**src/rtl/ctrl_pkg.sv**
```systemverilog
// Shared definitions for the multi-cycle control unit.
// Contents: opcode class codes, full opcode constants at the default 6-bit
// opcode width, FSM state encoding, register write-data select codes and
// status flag bit positions.
package ctrl_pkg;

  // Opcode classes (top three opcode bits)
  localparam logic [2:0] CLS_MEM  = 3'b000;
  localparam logic [2:0] CLS_RR   = 3'b001;
  localparam logic [2:0] CLS_IMM  = 3'b010;
  localparam logic [2:0] CLS_SGL  = 3'b011;
  localparam logic [2:0] CLS_BR   = 3'b100;
  localparam logic [2:0] CLS_HALT = 3'b111;

  // Full opcodes at the default width
  localparam logic [5:0] OP_LD   = {CLS_MEM, 3'b000};
  localparam logic [5:0] OP_ST   = {CLS_MEM, 3'b001};
  localparam logic [5:0] OP_MOV  = {CLS_RR,  3'b000};
  localparam logic [5:0] OP_MOVI = {CLS_IMM, 3'b000};
  localparam logic [5:0] OP_JMP  = {CLS_BR,  3'b000};
  localparam logic [5:0] OP_BRZ  = {CLS_BR,  3'b001};
  localparam logic [5:0] OP_BRN  = {CLS_BR,  3'b010};
  localparam logic [5:0] OP_BRC  = {CLS_BR,  3'b011};
  localparam logic [5:0] OP_BRV  = {CLS_BR,  3'b100};
  localparam logic [5:0] OP_HALT = {CLS_HALT, 3'b111};

  // Register-file write data select
  localparam logic [1:0] DIN_MEM  = 2'b00;
  localparam logic [1:0] DIN_ALU  = 2'b01;
  localparam logic [1:0] DIN_MOVE = 2'b10;

  // Status flag bit positions in flags_in
  localparam int FLG_Z = 3;
  localparam int FLG_N = 2;
  localparam int FLG_V = 1;
  localparam int FLG_C = 0;

  typedef enum logic [3:0] {
    S_RESET  = 4'd0,
    S_FETCH  = 4'd1,
    S_DECODE = 4'd2,
    S_MEM    = 4'd3,
    S_ALU    = 4'd4,
    S_WB     = 4'd5,
    S_NEXT   = 4'd6,
    S_BRANCH = 4'd7,
    S_HALT   = 4'd8
  } state_t;

endpackage

```
**src/rtl/ctrl_decode.sv**
```systemverilog
// Combinational opcode decoder.
// Ports: op (IR opcode), flags (Z,N,V,C) -> one-hot-ish class flags,
// MOV/MOVi marker, branch-taken decision and illegal-opcode marker.
// The class is the top three opcode bits; the remaining bits select the
// operation inside the class.
module ctrl_decode
  import ctrl_pkg::*;
#(
  parameter int OP_W = 6
)(
  input  logic [OP_W-1:0] op,
  input  logic [3:0]      flags,
  output logic            is_ld,
  output logic            is_st,
  output logic            is_rr,
  output logic            is_imm,
  output logic            is_sgl,
  output logic            is_mov,
  output logic            is_br,
  output logic            br_taken,
  output logic            is_halt,
  output logic            is_illegal
);
  localparam int SUB_W = OP_W - 3;

  logic [2:0]       cls_s;
  logic [SUB_W-1:0] sub_s;

  assign cls_s = op[OP_W-1 -: 3];
  assign sub_s = op[SUB_W-1:0];

  // Classify the opcode and resolve the branch condition
  always_comb begin
    is_ld      = 1'b0;
    is_st      = 1'b0;
    is_rr      = 1'b0;
    is_imm     = 1'b0;
    is_sgl     = 1'b0;
    is_mov     = 1'b0;
    is_br      = 1'b0;
    br_taken   = 1'b0;
    is_halt    = 1'b0;
    is_illegal = 1'b0;
    case (cls_s)
      CLS_MEM: begin
        if (sub_s == SUB_W'(OP_LD[2:0])) begin
          is_ld = 1'b1;
        end else if (sub_s == SUB_W'(OP_ST[2:0])) begin
          is_st = 1'b1;
        end else begin
          is_illegal = 1'b1;
        end
      end
      CLS_RR: begin
        is_rr  = 1'b1;
        is_mov = (sub_s == SUB_W'(OP_MOV[2:0]));
      end
      CLS_IMM: begin
        is_imm = 1'b1;
        is_mov = (sub_s == SUB_W'(OP_MOVI[2:0]));
      end
      CLS_SGL: begin
        is_sgl = 1'b1;
      end
      CLS_BR: begin
        is_br = 1'b1;
        case (sub_s)
          SUB_W'(OP_JMP[2:0]): br_taken = 1'b1;
          SUB_W'(OP_BRZ[2:0]): br_taken = flags[FLG_Z];
          SUB_W'(OP_BRN[2:0]): br_taken = flags[FLG_N];
          SUB_W'(OP_BRC[2:0]): br_taken = flags[FLG_C];
          SUB_W'(OP_BRV[2:0]): br_taken = flags[FLG_V];
          default: begin
            is_br      = 1'b0;
            is_illegal = 1'b1;
          end
        endcase
      end
      CLS_HALT: begin
        if (sub_s == {SUB_W{1'b1}} && OP_HALT[2:0] == 3'b111) begin
          is_halt = 1'b1;
        end else begin
          is_illegal = 1'b1;
        end
      end
      default: is_illegal = 1'b1;
    endcase
  end

endmodule

```
**src/rtl/ctrl_unit_mc.sv**
```systemverilog
// Multi-cycle control unit.
// Fetches an instruction over inst_req/inst_valid, captures it in the IR,
// decodes it and sequences the register file, ALU, status register, PC and a
// variable-latency data memory (mem_req/mem_ack).
// Ports: clk, Rst (sync, active-high), inst/inst_valid, flags_in, mem_ack in;
// fetch/memory requests, register/memory addresses, ALU controls, PC strobes
// and sticky halted/illegal status out.
// All outputs are decoded from the state register and the IR only.
module ctrl_unit_mc
  import ctrl_pkg::*;
#(
  parameter int OP_W   = 6,
  parameter int RA_W   = 5,
  parameter int DATA_W = 16,
  parameter int PC_W   = 16,
  localparam int INST_W = OP_W + 2 * RA_W
)(
  input  logic              clk,
  input  logic              Rst,
  input  logic [INST_W-1:0] inst,
  input  logic              inst_valid,
  input  logic [4:0]        flags_in,
  input  logic              mem_ack,
  output logic              inst_req,
  output logic              mem_req,
  output logic              mem_wr,
  output logic [RA_W-1:0]   mem_addr,
  output logic [RA_W-1:0]   reg_addr1,
  output logic [RA_W-1:0]   reg_addr2,
  output logic [OP_W-1:0]   opcode,
  output logic [DATA_W-1:0] imd_operand,
  output logic [PC_W-1:0]   imd_addr,
  output logic              reg_wr,
  output logic              st_reg_ld,
  output logic              pc_rst,
  output logic              pc_inc,
  output logic              pc_ld,
  output logic              IorR,
  output logic [1:0]        din_sel,
  output logic              halted,
  output logic              illegal
);
  state_t            state_r, state_s;
  logic [INST_W-1:0] ir_r;
  logic              illegal_r;
  logic [OP_W-1:0]   op_s;
  logic [RA_W-1:0]   dest_s, src_s;
  logic dec_ld_s, dec_st_s, dec_rr_s, dec_imm_s, dec_sgl_s, dec_mov_s;
  logic dec_br_s, dec_taken_s, dec_halt_s, dec_illegal_s;
  logic unused_flag_s;

  // flags_in[4] is not part of any branch condition
  assign unused_flag_s = flags_in[4];

  assign op_s   = ir_r[INST_W-1 -: OP_W];
  assign dest_s = ir_r[2*RA_W-1 -: RA_W];
  assign src_s  = ir_r[RA_W-1:0];

  ctrl_decode #(.OP_W(OP_W)) u_decode (
    .op         (op_s),
    .flags      (flags_in[3:0]),
    .is_ld      (dec_ld_s),
    .is_st      (dec_st_s),
    .is_rr      (dec_rr_s),
    .is_imm     (dec_imm_s),
    .is_sgl     (dec_sgl_s),
    .is_mov     (dec_mov_s),
    .is_br      (dec_br_s),
    .br_taken   (dec_taken_s),
    .is_halt    (dec_halt_s),
    .is_illegal (dec_illegal_s)
  );

  // State, IR and sticky illegal flag; reset overrides any pending handshake
  always_ff @(posedge clk) begin
    if (Rst) begin
      state_r   <= S_RESET;
      ir_r      <= '0;
      illegal_r <= 1'b0;
    end else begin
      state_r <= state_s;
      if (state_r == S_FETCH && inst_valid) begin
        ir_r <= inst;
      end
      if (state_r == S_DECODE && dec_illegal_s) begin
        illegal_r <= 1'b1;
      end
    end
  end

  // Next-state sequencing
  always_comb begin
    state_s = state_r;
    case (state_r)
      S_RESET: state_s = S_FETCH;
      S_FETCH: begin
        if (inst_valid) begin
          state_s = S_DECODE;
        end else begin
          state_s = S_FETCH;
        end
      end
      S_DECODE: begin
        if (dec_ld_s || dec_st_s) begin
          state_s = S_MEM;
        end else if (dec_rr_s || dec_imm_s || dec_sgl_s) begin
          state_s = S_ALU;
        end else if (dec_br_s) begin
          state_s = dec_taken_s ? S_BRANCH : S_NEXT;
        end else if (dec_halt_s || dec_illegal_s) begin
          state_s = S_HALT;
        end else begin
          // unreachable decode combination: restart cleanly
          state_s = S_RESET;
        end
      end
      S_MEM: begin
        if (!mem_ack) begin
          state_s = S_MEM;
        end else if (dec_ld_s) begin
          state_s = S_WB;
        end else begin
          state_s = S_NEXT;
        end
      end
      S_ALU:    state_s = S_WB;
      S_WB:     state_s = S_NEXT;
      S_NEXT:   state_s = S_FETCH;
      S_BRANCH: state_s = S_FETCH;
      S_HALT:   state_s = S_HALT;
      default:  state_s = S_RESET;
    endcase
  end

  // Moore output decode from state and IR
  always_comb begin
    inst_req    = 1'b0;
    mem_req     = 1'b0;
    mem_wr      = 1'b0;
    mem_addr    = '0;
    reg_addr1   = '0;
    reg_addr2   = '0;
    reg_wr      = 1'b0;
    st_reg_ld   = 1'b0;
    pc_rst      = 1'b0;
    pc_inc      = 1'b0;
    pc_ld       = 1'b0;
    IorR        = 1'b0;
    din_sel     = DIN_MEM;
    halted      = 1'b0;
    illegal     = illegal_r;
    opcode      = op_s;
    imd_operand = DATA_W'(src_s);
    imd_addr    = PC_W'({dest_s, src_s});
    case (state_r)
      S_RESET: pc_rst   = 1'b1;
      S_FETCH: inst_req = 1'b1;
      S_MEM: begin
        mem_req = 1'b1;
        if (dec_st_s) begin
          mem_wr    = 1'b1;
          mem_addr  = dest_s;
          reg_addr1 = src_s;
        end else begin
          mem_addr  = src_s;
          reg_addr1 = dest_s;
        end
      end
      S_ALU: begin
        reg_addr1 = dec_sgl_s ? src_s : dest_s;
        reg_addr2 = src_s;
        IorR      = dec_rr_s;
      end
      S_WB: begin
        reg_wr = 1'b1;
        if (dec_ld_s) begin
          reg_addr1 = dest_s;
          din_sel   = DIN_MEM;
        end else begin
          // operand addresses held from S_ALU so the ALU result stays valid
          reg_addr1 = dec_sgl_s ? src_s : dest_s;
          reg_addr2 = src_s;
          IorR      = dec_rr_s;
          din_sel   = dec_mov_s ? DIN_MOVE : DIN_ALU;
          st_reg_ld = ~dec_mov_s;
        end
      end
      S_NEXT:   pc_inc = 1'b1;
      S_BRANCH: pc_ld  = 1'b1;
      S_HALT:   halted = 1'b1;
      default:  pc_rst = 1'b0;
    endcase
  end

endmodule

```
**config.mk**
```make
export PLATFORM = ihp-sg13g2
export DESIGN_NAME = ctrl_unit_mc
export DESIGN_NICKNAME = d
export VERILOG_FILES = /design/src/rtl/ctrl_pkg.sv /design/src/rtl/ctrl_decode.sv /design/src/rtl/ctrl_unit_mc.sv
export SDC_FILE = /design/constraint.sdc
export NUM_CORES = 1
export LEC_CHECK = 0
export BUFFER_PORTS_ARGS = -buffer_cell sg13g2_buf_2
export CAP_MARGIN = 25
export CORE_UTILIZATION = 45
export CTS_CLUSTER_SIZE = 6
export DETAILED_ROUTE_END_ITERATION = 10
export PLACE_DENSITY = 0.86
export SLEW_MARGIN = 20
export SYNTH_ARGS = -nofsm -noshare
export SYNTH_HDL_FRONTEND = slang
export SYNTH_HIERARCHICAL = 1
export SYNTH_SLANG_ARGS = --single-unit
```
**constraint.sdc**
```tcl
create_clock -name clk -period 1.8 [get_ports clk]
set_input_delay 0.18 -clock clk [delete_from_list [all_inputs] [get_ports clk]]
set_output_delay 0.18 -clock clk [all_outputs]
set_load 0.02 [all_outputs]
```
* After elaboration in Yosys (flattened, before gate mapping)
Cells that the tools add are included.
Storage, ports and cells: bits in registers 21, bits of input ports 25, output and inout bits 66, logic and storage cells 88
Operators by class: equality and inequality tests 18, mux-type cells 53, bitwise gates (word level) 1, reduce and logical (&&, ||, !) cells 13
Operators with widths (count):
- $mux 1 | 31
- $mux 5 | 6
- $pmux 4 s7 | 1
- $eq 4x3->1 const B | 4
- $mux 4 | 4
- $pmux 5 s3 | 1
- $eq 3x2->1 const B | 4
- $eq 3x3->1 const B | 4
- $mux 2 | 5
- $pmux 5 s2 | 1
- $eq 4x2->1 const B | 2
- $eq 3x1->1 const B | 2
- $logic_not 3->1 | 2
- $reduce_or 3->1 | 2
- $pmux 1 s5 | 1
- $reduce_or 5->1 | 1
- $eq 4x1->1 const B | 1
- $eq 4x4->1 const B | 1
- $logic_not 4->1 | 1
- $logic_or 1x1->1 | 4
- $pmux 1 s4 | 1
- $mux 3 | 1
- $logic_and 1x1->1 | 2
- $pmux 1 s2 | 1
- other kinds (2) | 2

* Depth between registers and ports, before layout
Gate-level depths: netlist (run 1).
word-level depth 10, depth in mapped cells 8, mapped depth without buffers 7

* Cells and area by module
The synthesis (run 1) kept the hierarchy.
Modules (own cells, without submodules):
- ctrl_unit_mc | times used 1, cells an instance 202, area an instance 2569.0 um^2, sequential area each 1028.8 um^2
- ctrl_decode | times used 1, cells an instance 30, area an instance 281.2 um^2, sequential area each 0.0 um^2

* Worst setup path after synthesis (run 1)
OpenSTA, ideal clock, no wires.
kind reg2out, from register ir_r[11], to output port reg_addr1[0], data arrival time 1.206 ns, required time 1.620 ns, setup slack 0.414 ns, stages on the path, launching flop included 8, buffers on the path 0, path through dfrbpq_1 nor2_2 and3_1 nor2b_1 and2_1 nand2b_1 a22oi_1 o21ai_1
On the way: elaborated cells on any way between the ends 10, classes of those cells 1 x eq/ne; 8 x mux; 1 x reduce/logical
RTL lines:
- from (decl) | RTL line ctrl_unit_mc.sv:44 | logic [INST_W-1:0] ir_r;
- from (signal assigned) | RTL line ctrl_unit_mc.sv:83 | ir_r <= inst;
- $logic_not 3->1 | RTL line ctrl_decode.sv:46 | if (sub_s == SUB_W'(OP_LD[2:0])) begin
- $mux 1 | RTL line ctrl_decode.sv:46
- $mux 1 | RTL line ctrl_decode.sv:44 | case (cls_s)
- via dec_ld_s | RTL line ctrl_unit_mc.sv:48 | logic dec_ld_s, dec_st_s, dec_rr_s, dec_imm_s, dec_sgl_s, dec_mov_s;
- $mux 5 | RTL line ctrl_unit_mc.sv:176 | if (dec_ld_s) begin
- $pmux 5 s3 | RTL line ctrl_unit_mc.sv:155 | case (state_r)
- to (decl) | RTL line ctrl_unit_mc.sv:28 | output logic [RA_W-1:0] reg_addr1,
The timed path passes the listed nets, and every way through them passes these cells.

* Final worst setup path (run 1)
from register ir_r[14], to output port reg_addr1[1]
On the way: elaborated cells on any way between the ends 9, classes of those cells 1 x eq/ne; 7 x mux; 1 x reduce/logical
RTL lines (RTL line):
- $logic_not 3->1 | ctrl_decode.sv:44
- $mux 1 | ctrl_decode.sv:44
- via dec_ld_s | ctrl_unit_mc.sv:48
- $mux 5 | ctrl_unit_mc.sv:176
- $pmux 5 s3 | ctrl_unit_mc.sv:155
The timed path passes the listed nets, and every way through them passes these cells.

==> results.py, run 1 <==
metrics = {
    "die": {
        "initial_core_util_pct": 47.61,
        "rows": 20,
        "dieArea_um2": 13130,
        "n_tap_cell": 0,
        "coreArea_um2": 5988,
        "die_h_um": 114.6,
        "die_x_um": 114.6,
        "io_pins": 91,
    },
    "clock_network": {
        "cts_setup_buffers": 0,
        "hold_buffers": 0,
        "cts_buffers": 5,
        "cts_sinks": 21,
        "cts-root-buf": "buf_4",
        "cts_tree": "done",
        "clockBufferDepth": 2,
        "h-tree-depth": 2,
        "cts_resized": 0,
        "clk_pin_slew_ns": 0.04,
        "clk_latency_ns": 0.19,
    },
    "pwr": {
        "p_int_mw": 0.8910,
        "p_leak_nw": 155.9,
        "pwr-share-seq_pct": 58.5,
        "p_total_mw": 1.197,
        "p_sw_mw": 0.3061,
        "clkPwrFrac_pct": 18.1,
        "combPwrFrac_pct": 23.4,
        "vdd_drop_max_v": 0.003965,
        "p_per_area_nw_per_um2": 328.0,
        "switching_share_pct": 25.57,
    },
    "routing": {
        "vias": 1655,
        "dr_wl_metal4_um": 251,
        "remaining_drc_errors": 0,
        "drtIter0Drc": 144,
        "wl_per_cell_um": 21.10,
        "firstDrtPassIters": 4,
        "metal2_length_um": 3918,
        "ant_nets": 0,
        "viasPerCell": 5.077,
        "finalWirelength_um": 6878,
        "dr_wl_metal3_um": 2708,
    },
    "critical_path": {
        "endpoint_kind": "primary output",
        "max_stage_delay_ns": 0.25,
        "worstPathArrival_ns": 1.41,
        "critPathKind": "register to primary output",
        "crit_family": "simple AND/OR/NAND/NOR gates",
        "crit_required_ns": 1.62,
        "path_buf_inv": 1,
        "crit_chain": "nor2_2 > and3_1 > nor2b_1 > and2_1 > nand2b_1 > a22oi_1 > o21ai_1 > buf_2",
        "crit_path_top_delay_cell": "dfrbpq_1",
        "critPathLaunchType": "register",
        "path_max_fanout": 8,
    },
    "yosys": {
        "synth-seq-cells": 21,
        "synthMuxAreaShare_pct": 0.6366,
        "syn_area_um2": 2850,
        "synth_comb_area_leader": "simple AND/OR/NAND/NOR gates",
        "yosysSeqAreaShare_pct": 36.09,
        "synthXorXnorAreaFrac_pct": 0,
        "syn_area_per_cell_um2": 12.29,
        "ys.flop_type": "dfrbpq_1",
        "yosysUniqueCellTypes": 31,
        "yosys.area_share.simple_pct": 33.55,
        "synthCells": 232,
        "yosys_warnings": 4,
        "synth_top_area_share_pct": 36.09,
        "synthTopCellsByArea": "dfrbpq_1 (36%), nand2_1 (9.2%), a21oi_1 (8.6%), buf_1 (6.6%), nor2_1 (5.3%)",
        "synth-compound-area-share_pct": 16.23,
        "synth.largest_area_cell": "dfrbpq_1",
    },
    "timing": {
        "finalSetupViolCount": 0,
        "maxSlewHeadroom_pct": 85.59,
        "hold_violations": 0,
        "finClkSkew_ns": 0.005911,
        "finalCritPeriodShare_pct": 88.40,
        "period_needed_ns": 1.591,
        "fin_ws_ns": 0.2088,
        "drv_slew": 0,
        "drv_fanout": 0,
        "max_freq_mhz": 628.5,
        "timing.setup.tns_ns": 0,
        "tightestPinTransition_ns": 0.3613,
        "rsz0062_at_grt": "no",
    },
    "global_routing": {
        "antenna_found_initial": 0,
        "grt_usage_pct": 7.153,
        "grt_max_degree": 9,
        "grt_pass1_wl_um": 10380,
        "grt_remaining_overflow": 0,
        "grt_pass1_vias": 1651,
    },
    "placement": {
        "post-place-ws_ns": 0.4179,
        "dp_hpwl_um": 5798,
        "io_buffers": 72,
        "gp_congestion": 0.5186,
        "place_inst": 318,
    },
    "cells_and_area": {
        "final_core_util_pct": 60.97,
        "synthToLayoutAreaGrowth_pct": 28.07,
        "drive_gt1_share_pct": 25.46,
        "antenna_cells": 0,
        "layout.cells.non_filler": 326,
        "layout.nets": 350,
    },
    "worst_hold_path": {
        "hp-class": "input port to register",
    },
    "status": {
        "outcome": "finished, final reports clean",
    },
    "job": {
        "max_cap_violations": 0,
    },
}
==> synthesized netlist by cell type, types with 2 or more instances <==
| master | number |
|---|---|
| nand2_1 | 36 |
| a21oi_1 | 27 |
| buf_1 | 26 |
| dfrbpq_1 | 21 |
| nor2_1 | 21 |
| o21ai_1 | 15 |
| inv_1 | 14 |
| and2_1 | 12 |
| nand2b_1 | 11 |
| nor3_1 | 6 |
| or2_1 | 6 |
| a22oi_1 | 5 |
| nor2b_1 | 4 |
| and3_1 | 3 |
| buf_2 | 3 |
| buf_4 | 3 |
| nand3_1 | 2 |
| nand3b_1 | 2 |
| nor2_2 | 2 |
| nor4_1 | 2 |
==> per-layer routing <==
metal	global-route usage, %	share of wire, %
Metal2	19.34	57
Metal3	10.28	39
Metal5	0	0
Metal4	0.1105	3.6
==> cell families (layout without fill, tap and decap cells) <==
kind of cell    after synthesis  count (layout)
simple gates                111             111
compound gates               49              49
other cells                   2              38
mux                           1               1
buf+inv                      48             106
flops                        21              21
==> cell usage in the layout, fill, tap and decap left out <==
cell / count
a221oi_1: 1
a22oi_1: 5
nor3_2: 1
nand2b_1: 11
o21ai_1: 15
mux2_1: 1
nand2_1: 36
nor3_1: 6
or2_1: 6
nand3b_1: 2
a21o_1: 1
tiehi: 21
nor2_2: 2
buf_1: 11
nor4_1: 2
nor2b_1: 4
nor2_1: 21
inv_1: 17
inv_4: 1
buf_4: 5
nand2b_2: 1
a21oi_1: 27
tielo: 17
and2_1: 12
nand3_1: 2
buf_2: 72
nand4_1: 1
nor4_2: 1
and3_1: 3
dfrbpq_1: 21
==> final timing paths <==
check | slack (ns) | cells past startpoint | endpoint | start
min | 0.15 | 2 | ir_r[6]$_SDFFE_PP0P_ | Rst
min reg2reg | 0.29 | 2 | illegal$_SDFFE_PP0P_ | illegal$_SDFFE_PP0P_
max | 0.21 | 8 | reg_addr1[1] | ir_r[14]$_SDFFE_PP0P_
max reg2reg | 0.51 | 8 | state_r[1]$_SDFF_PP0_ | ir_r[14]$_SDFFE_PP0P_
==> power groups by stage <==
stage | sequential, mW | combinational (mW) | clock, mW
after floorplan | 0.716 | 0.195 | 0
after global placement | 0.708 | 0.271 | 0
after detailed placement | 0.709 | 0.278 | 0
after CTS | 0.701 | 0.279 | 0.222
after global routing | 0.706 | 0.309 | 0.238
final | 0.701 | 0.280 | 0.216
==> cell type report <==
class / count / area (um^2)
Clock inverter: 3 / 16.33
Clock buffer: 5 / 72.58
Sequential cell: 21 / 1029
Tie cell: 38 / 275.8
Timing Repair Buffer: 83 / 733.0
Fill cell: 365 / 2337
Multi-Input combinational cell: 161 / 1437
Inverter: 15 / 87.09
==> registers in the layout, summed over array words and instances, names as in the netlist <==
name / cells
illegal: 1
ir_r: 16
state_r: 4
==> stage by stage <==
step | hold WS, ns | area [um^2]
2_1_floorplan | 0.2858 | 3112
3_3_place_gp | 0.2760 | 3562
3_5_place_dp | 0.2805 | 3562
4_1_cts | 0.1437 | 3651
5_1_grt | 0.1451 | 3651
6_report | 0.1504 | 3651
No activity file was read; power rests on OpenSTA's default activity.
==> inputs of run 2 (changes only) <==
CORE_UTILIZATION = 47   (was 45)
PLACE_DENSITY = 0.88   (was 0.86)
SYNTH_HIERARCHICAL = unset   (was 1)
==> run 2 against run 1 <==
Effect of this change:
- hold slack got worse by 0.00081 ns
- critical endpoint is now reg_addr1[3]
- largest cell class unchanged
- routed wire length rose by 6.2%
- combinational power increased by 17%
- critical path depth is 2 lower
- clock skew is 0.0027 ns lower
- flip-flop and latch count unchanged
- area after synthesis increased by 3.3%
- critical path type unchanged
- largest power group unchanged
- synthesized cell count down 4.7%
==> results.py, run 2 <==
metrics = {
    "status": {
        "outcome": "finished, final reports clean",
    },
    "pwr": {
        "p_leak_nw": 157.0,
        "vdd_drop_max_v": 0.002521,
        "p_per_area_nw_per_um2": 351.0,
    },
    "clock_network": {
        "cts_sinks": 21,
        "cts-root-buf": "buf_4",
        "cts_setup_buffers": 0,
        "cts_resized": 0,
        "clk_pin_slew_ns": 0.05,
        "clockBufferDepth": 2,
        "h-tree-depth": 2,
        "clk_latency_ns": 0.19,
        "cts_buffers": 5,
        "cts_tree": "done",
        "hold_buffers": 0,
    },
    "timing": {
        "timing.setup.tns_ns": 0,
        "drv_slew": 0,
        "tightestPinTransition_ns": 0.3100,
        "finalCritPeriodShare_pct": 89.24,
        "drv_fanout": 0,
        "finClkSkew_ns": 0.003240,
        "rsz0062_at_grt": "no",
        "hold_violations": 0,
        "maxSlewHeadroom_pct": 87.64,
        "period_needed_ns": 1.606,
        "holdWs_ns": 0.1496,
        "max_freq_mhz": 622.6,
        "finalSetupViolCount": 0,
    },
    "yosys": {
        "synthCells": 221,
        "synth-compound-area-share_pct": 14.54,
        "synthMuxAreaShare_pct": 3.697,
        "synth-seq-cells": 21,
        "yosysSeqAreaShare_pct": 34.94,
        "synthXorXnorAreaFrac_pct": 0.4929,
        "yosys.area_share.simple_pct": 29.21,
        "synthTopCellsByArea": "dfrbpq_1 (35%), nand2_1 (10%), a21oi_1 (7.1%), buf_1 (6.2%), and2_1 (5.2%)",
        "synth.largest_area_cell": "dfrbpq_1",
        "yosysUniqueCellTypes": 35,
        "synth_top_area_share_pct": 34.94,
        "syn_area_um2": 2945,
        "yosysMostFrequentCell": "nand2_1",
        "ys_top_cells_by_count": "nand2_1 (42), buf_1 (25), a21oi_1 (23)",
        "ys.flop_type": "dfrbpq_1",
        "syn_area_per_cell_um2": 13.32,
        "yosys_warnings": 1,
        "synth_comb_area_leader": "simple AND/OR/NAND/NOR gates",
    },
    "routing": {
        "ant_nets": 0,
        "firstDrtPassIters": 4,
        "wl_per_cell_um": 23.11,
        "viasPerCell": 5.190,
        "vias": 1640,
        "drtIter0Drc": 129,
        "finalWirelength_um": 7303,
        "remaining_drc_errors": 0,
    },
    "worst_hold_path": {
        "hp-class": "input port to register",
    },
    "die": {
        "die_h_um": 114.2,
        "die_x_um": 114.2,
        "dieArea_um2": 13030,
        "io_pins": 91,
        "rows": 20,
        "coreArea_um2": 5951,
        "n_tap_cell": 0,
        "initial_core_util_pct": 49.48,
    },
    "placement": {
        "gp_congestion": 0.5450,
        "place_inst": 308,
        "dp_hpwl_um": 5990,
        "io_buffers": 72,
    },
    "global_routing": {
        "grt_remaining_overflow": 0,
        "grt_usage_pct": 7.693,
        "antenna_found_initial": 0,
        "grt_max_degree": 9,
        "grt_pass1_wl_um": 10830,
        "grt_pass1_vias": 1632,
    },
    "cells_and_area": {
        "layout.nets": 340,
        "final_cell_mix": "buf_2 (72), nand2_1 (42), a21oi_1 (23)",
        "drive_gt1_share_pct": 26.90,
        "top_register": "ir_r",
        "fill_cells": 360,
        "largest_reg_flops": 16,
        "final_common_cell": "buf_2",
        "layout.cells.non_filler": 316,
        "multi_input_area_um2": 1412,
        "sequential_cell_area_um2": 1029,
        "antenna_cells": 0,
        "synthToLayoutAreaGrowth_pct": 23.23,
    },
    "critical_path": {
        "crit_chain": "nor4_2 > nand3_1 > nor2_2 > a21oi_2 > o21ai_1 > buf_2",
        "critPathLaunchType": "register",
        "max_stage_delay_ns": 0.32,
        "endpoint_kind": "primary output",
        "path_max_fanout": 5,
        "crit_path_top_delay_cell": "nand3_1",
        "crit_required_ns": 1.62,
        "worstPathArrival_ns": 1.43,
        "critPathKind": "register to primary output",
        "crit_family": "simple AND/OR/NAND/NOR gates",
        "path_buf_inv": 1,
    },
    "job": {
        "max_cap_violations": 0,
    },
}
-- run 2: layout make-up --
type	count	area share, %
Clock buffer	5	2.000
Clock inverter	3	0.4500
Multi-Input combinational cell	151	38.90
Timing Repair Buffer	87	21.00
Inverter	11	1.700
Sequential cell	21	28.35
Tie cell	38	7.600
-- run 2: metal layers --
layer | part of all wire, % | wire length [um] | GRT usage [%] | vias to the layer above
Metal4 | 3.4 | 248 | 0.1481 | 0
Metal2 | 56 | 4055 | 20.96 | 718
Metal3 | 41 | 3000 | 10.91 | 52
Metal1 | - | - | - | 870
Metal5 | 0 | 0 | 0 | -
-- run 2: where the power goes --
| group | internal [mW] | switching, mW | total (mW) |
|---|---|---|---|
| Combinational | 0.126 | 0.202 | 0.328 |
| Sequential | 0.686 | 0.0352 | 0.721 |
| Clock | 0.108 | 0.117 | 0.225 |
-- run 2: worst paths after layout --
path	start	to	slack (ns)	depth (start not counted)
setup / recovery	ir_r[12]$_SDFFE_PP0P_	reg_addr1[3]	0.19	6
hold / removal	inst[13]	ir_r[13]$_SDFFE_PP0P_	0.15	3
setup reg to reg	state_r[2]$_SDFF_PP0_	ir_r[12]$_SDFFE_PP0P_	0.65	6
hold reg to reg	ir_r[5]$_SDFFE_PP0P_	ir_r[5]$_SDFFE_PP0P_	0.33	2
-- run 2: cell families after synthesis --
group,after synthesis
muxes,6
DFF,21
xor gates and xnor gates,1
buffers and inverters,47
and+or+nand+nor,100
other,2
AOI/OAI and AO/OA,44
-- run 2: worst reg2reg max path, stage delays in order, from the launching register on --
cell	delay (ns)
dfrbpq_1	0.26
nor2_2	0.10
and3_2	0.18
and2_1	0.15
buf_1	0.18
nand2_1	0.09
a21oi_1	0.07
-- run 2: stage by stage --
step	worst slack, ns	util (%)	total power [mW]	instance area (um^2)
6_report	0.1937	60.98	1.274	3629
5_1_grt	0.05666	60.98	1.335	3629
4_1_cts	0.1964	60.98	1.279	3629
3_5_place_dp	0.4247	59.48	1.055	3540
3_3_place_gp	0.4425	59.48	1.046	3540
2_1_floorplan	0.5111	-	0.9888	3206
==> inputs of run 3 (changes only) <==
PLACE_DENSITY = 0.89   (was 0.88)
SYNTH_HIERARCHICAL = 1   (was unset)
==> run 3 against run 2 <==
Effect of this change:
- final cell count increased by 2.5%
- largest power group unchanged
- critical endpoint unchanged
- largest cell class unchanged
- register-to-register slack worse by 0.09 ns
- core utilization up 1.3 points
- sequential power fell by 3%
- sequential share of layout area shrank 0.085 points
==> results.py, run 3 (synthesized netlist as in run 1, its figures left out) <==
metrics = {
    "status": {
        "outcome": "finished, final reports clean",
    },
    "routing": {
        "vias": 1623,
        "wl_per_cell_um": 21.28,
        "firstDrtPassIters": 4,
        "remaining_drc_errors": 0,
        "drtIter0Drc": 86,
        "finalWirelength_um": 6894,
        "viasPerCell": 5.009,
        "highest_layer": "Metal4",
        "ant_nets": 0,
        "dr_wl_metal3_um": 2547,
        "metal2_length_um": 4242,
        "dr_wl_metal4_um": 104,
    },
    "cells_and_area": {
        "drive_gt1_share_pct": 25.93,
        "layout.nets": 348,
        "multi_input_area_um2": 1441,
        "largest_reg_flops": 16,
        "synthToLayoutAreaGrowth_pct": 27.69,
        "antenna_cells": 0,
        "final_cell_mix": "buf_2 (72), nand2_1 (36), a21oi_1 (27)",
        "final_common_cell": "buf_2",
        "fill_cells": 327,
        "final_core_util_pct": 62.30,
        "sequential_cell_area_um2": 1029,
        "top_register": "ir_r",
    },
    "die": {
        "io_pins": 91,
        "rows": 20,
        "die_x_um": 112.9,
        "initial_core_util_pct": 48.79,
        "coreArea_um2": 5842,
        "dieArea_um2": 12740,
        "n_tap_cell": 0,
        "die_h_um": 112.9,
    },
    "timing": {
        "rsz0062_at_grt": "no",
        "tightestPinTransition_ns": 0.3687,
        "maxSlewHeadroom_pct": 85.29,
        "drv_fanout": 0,
        "period_needed_ns": 1.660,
        "drv_slew": 0,
        "max_freq_mhz": 602.6,
        "fin_ws_ns": 0.1404,
        "hold_violations": 0,
        "finClkSkew_ns": 0.002984,
        "finalSetupViolCount": 0,
        "finalCritPeriodShare_pct": 92.20,
        "timing.setup.tns_ns": 0,
    },
    "placement": {
        "post-place-ws_ns": 0.3060,
        "gp_congestion": 0.4890,
        "dp_hpwl_um": 5680,
        "io_buffers": 72,
    },
    "pwr": {
        "vdd_drop_max_v": 0.003216,
        "p_per_area_nw_per_um2": 328.4,
        "p_total_mw": 1.195,
        "p_leak_nw": 154.6,
    },
    "clock_network": {
        "cts_sinks": 21,
        "cts_buffers": 5,
        "cts-root-buf": "buf_4",
        "clockBufferDepth": 2,
        "cts_tree": "done",
        "h-tree-depth": 2,
        "clk_pin_slew_ns": 0.04,
        "clk_latency_ns": 0.19,
    },
    "critical_path": {
        "critPathLaunchType": "register",
        "rr_startpoint": "state_r[0]$_SDFF_PP0_",
        "worstPathArrival_ns": 1.48,
        "crit_required_ns": 1.62,
        "endpoint_kind": "primary output",
        "path_max_fanout": 7,
        "critPathLaunch": "ir_r[11]$_SDFFE_PP0P_",
        "critPathKind": "register to primary output",
    },
    "global_routing": {
        "grt_usage_pct": 7.222,
        "grt_pass1_vias": 1625,
        "antenna_found_initial": 0,
        "grt_pass1_wl_um": 10160,
        "grt_max_degree": 9,
        "grt_remaining_overflow": 0,
    },
    "worst_hold_path": {
        "hp-class": "input port to register",
        "hp-start": "Rst",
    },
    "job": {
        "max_cap_violations": 0,
    },
}
-- run 3: final cells by class --
| type | count | share of cell area, % |
|---|---|---|
| timing repair buffer | 81 | 19.74 |
| multi-input combinational | 161 | 39.58 |
| sequential | 21 | 28.27 |
| clock inverter | 3 | 0.4487 |
| clock buffer | 5 | 1.994 |
| inverter | 15 | 2.393 |
| tie | 38 | 7.577 |
-- run 3: worst paths after layout --
path | to | slack (ns) | cells past startpoint
worst max-delay path | reg_addr1[3] | 0.14 | 8
worst min-delay path | ir_r[3]$_SDFFE_PP0P_ | 0.15 | 2
worst max register to register | ir_r[9]$_SDFFE_PP0P_ | 0.56 | 5
worst min register to register | illegal$_SDFFE_PP0P_ | 0.28 | 2
-- run 3: report_power, final --
| part | internal (mW) | total [mW] | switching [mW] |
|---|---|---|---|
| registers | 0.673 | 0.702 | 0.0289 |
| clock network | 0.107 | 0.216 | 0.108 |
| logic | 0.110 | 0.277 | 0.167 |
-- run 3: metal layers --
metal | up-vias | track usage [%]
Metal3 | 33 | 10.22
Metal5 | - | 0
Metal1 | 896 | -
Metal4 | 0 | 0
Metal2 | 694 | 19.90
-- run 3: worst max-delay path: stages, from the launching register on --
cell and delay [ns]:
dfrbpq_1 0.24, nor2_2 0.11, and3_1 0.15, nor2b_2 0.15
and2_1 0.14, nand2b_1 0.08, a22oi_1 0.15, o21ai_1 0.14
buf_2 0.13
-- run 3: per-stage QoR --
step,hold slack [ns],std cells,instance area (um^2)
2_1_floorplan,0.2858,268,3112
3_3_place_gp,0.2748,316,3547
3_5_place_dp,0.2759,316,3547
4_1_cts,0.1431,324,3636
5_1_grt,0.1417,324,3640
6_report,0.1454,324,3640
-- run 3: what timing repair did --
item                                    in CTS  in global routing
hold endpoints to repair                     0                  0
setup buffers                                0                  0
hold buffers                                 0                  0
resized for setup                            0                  1
endpoints found under the setup margin       0                  9
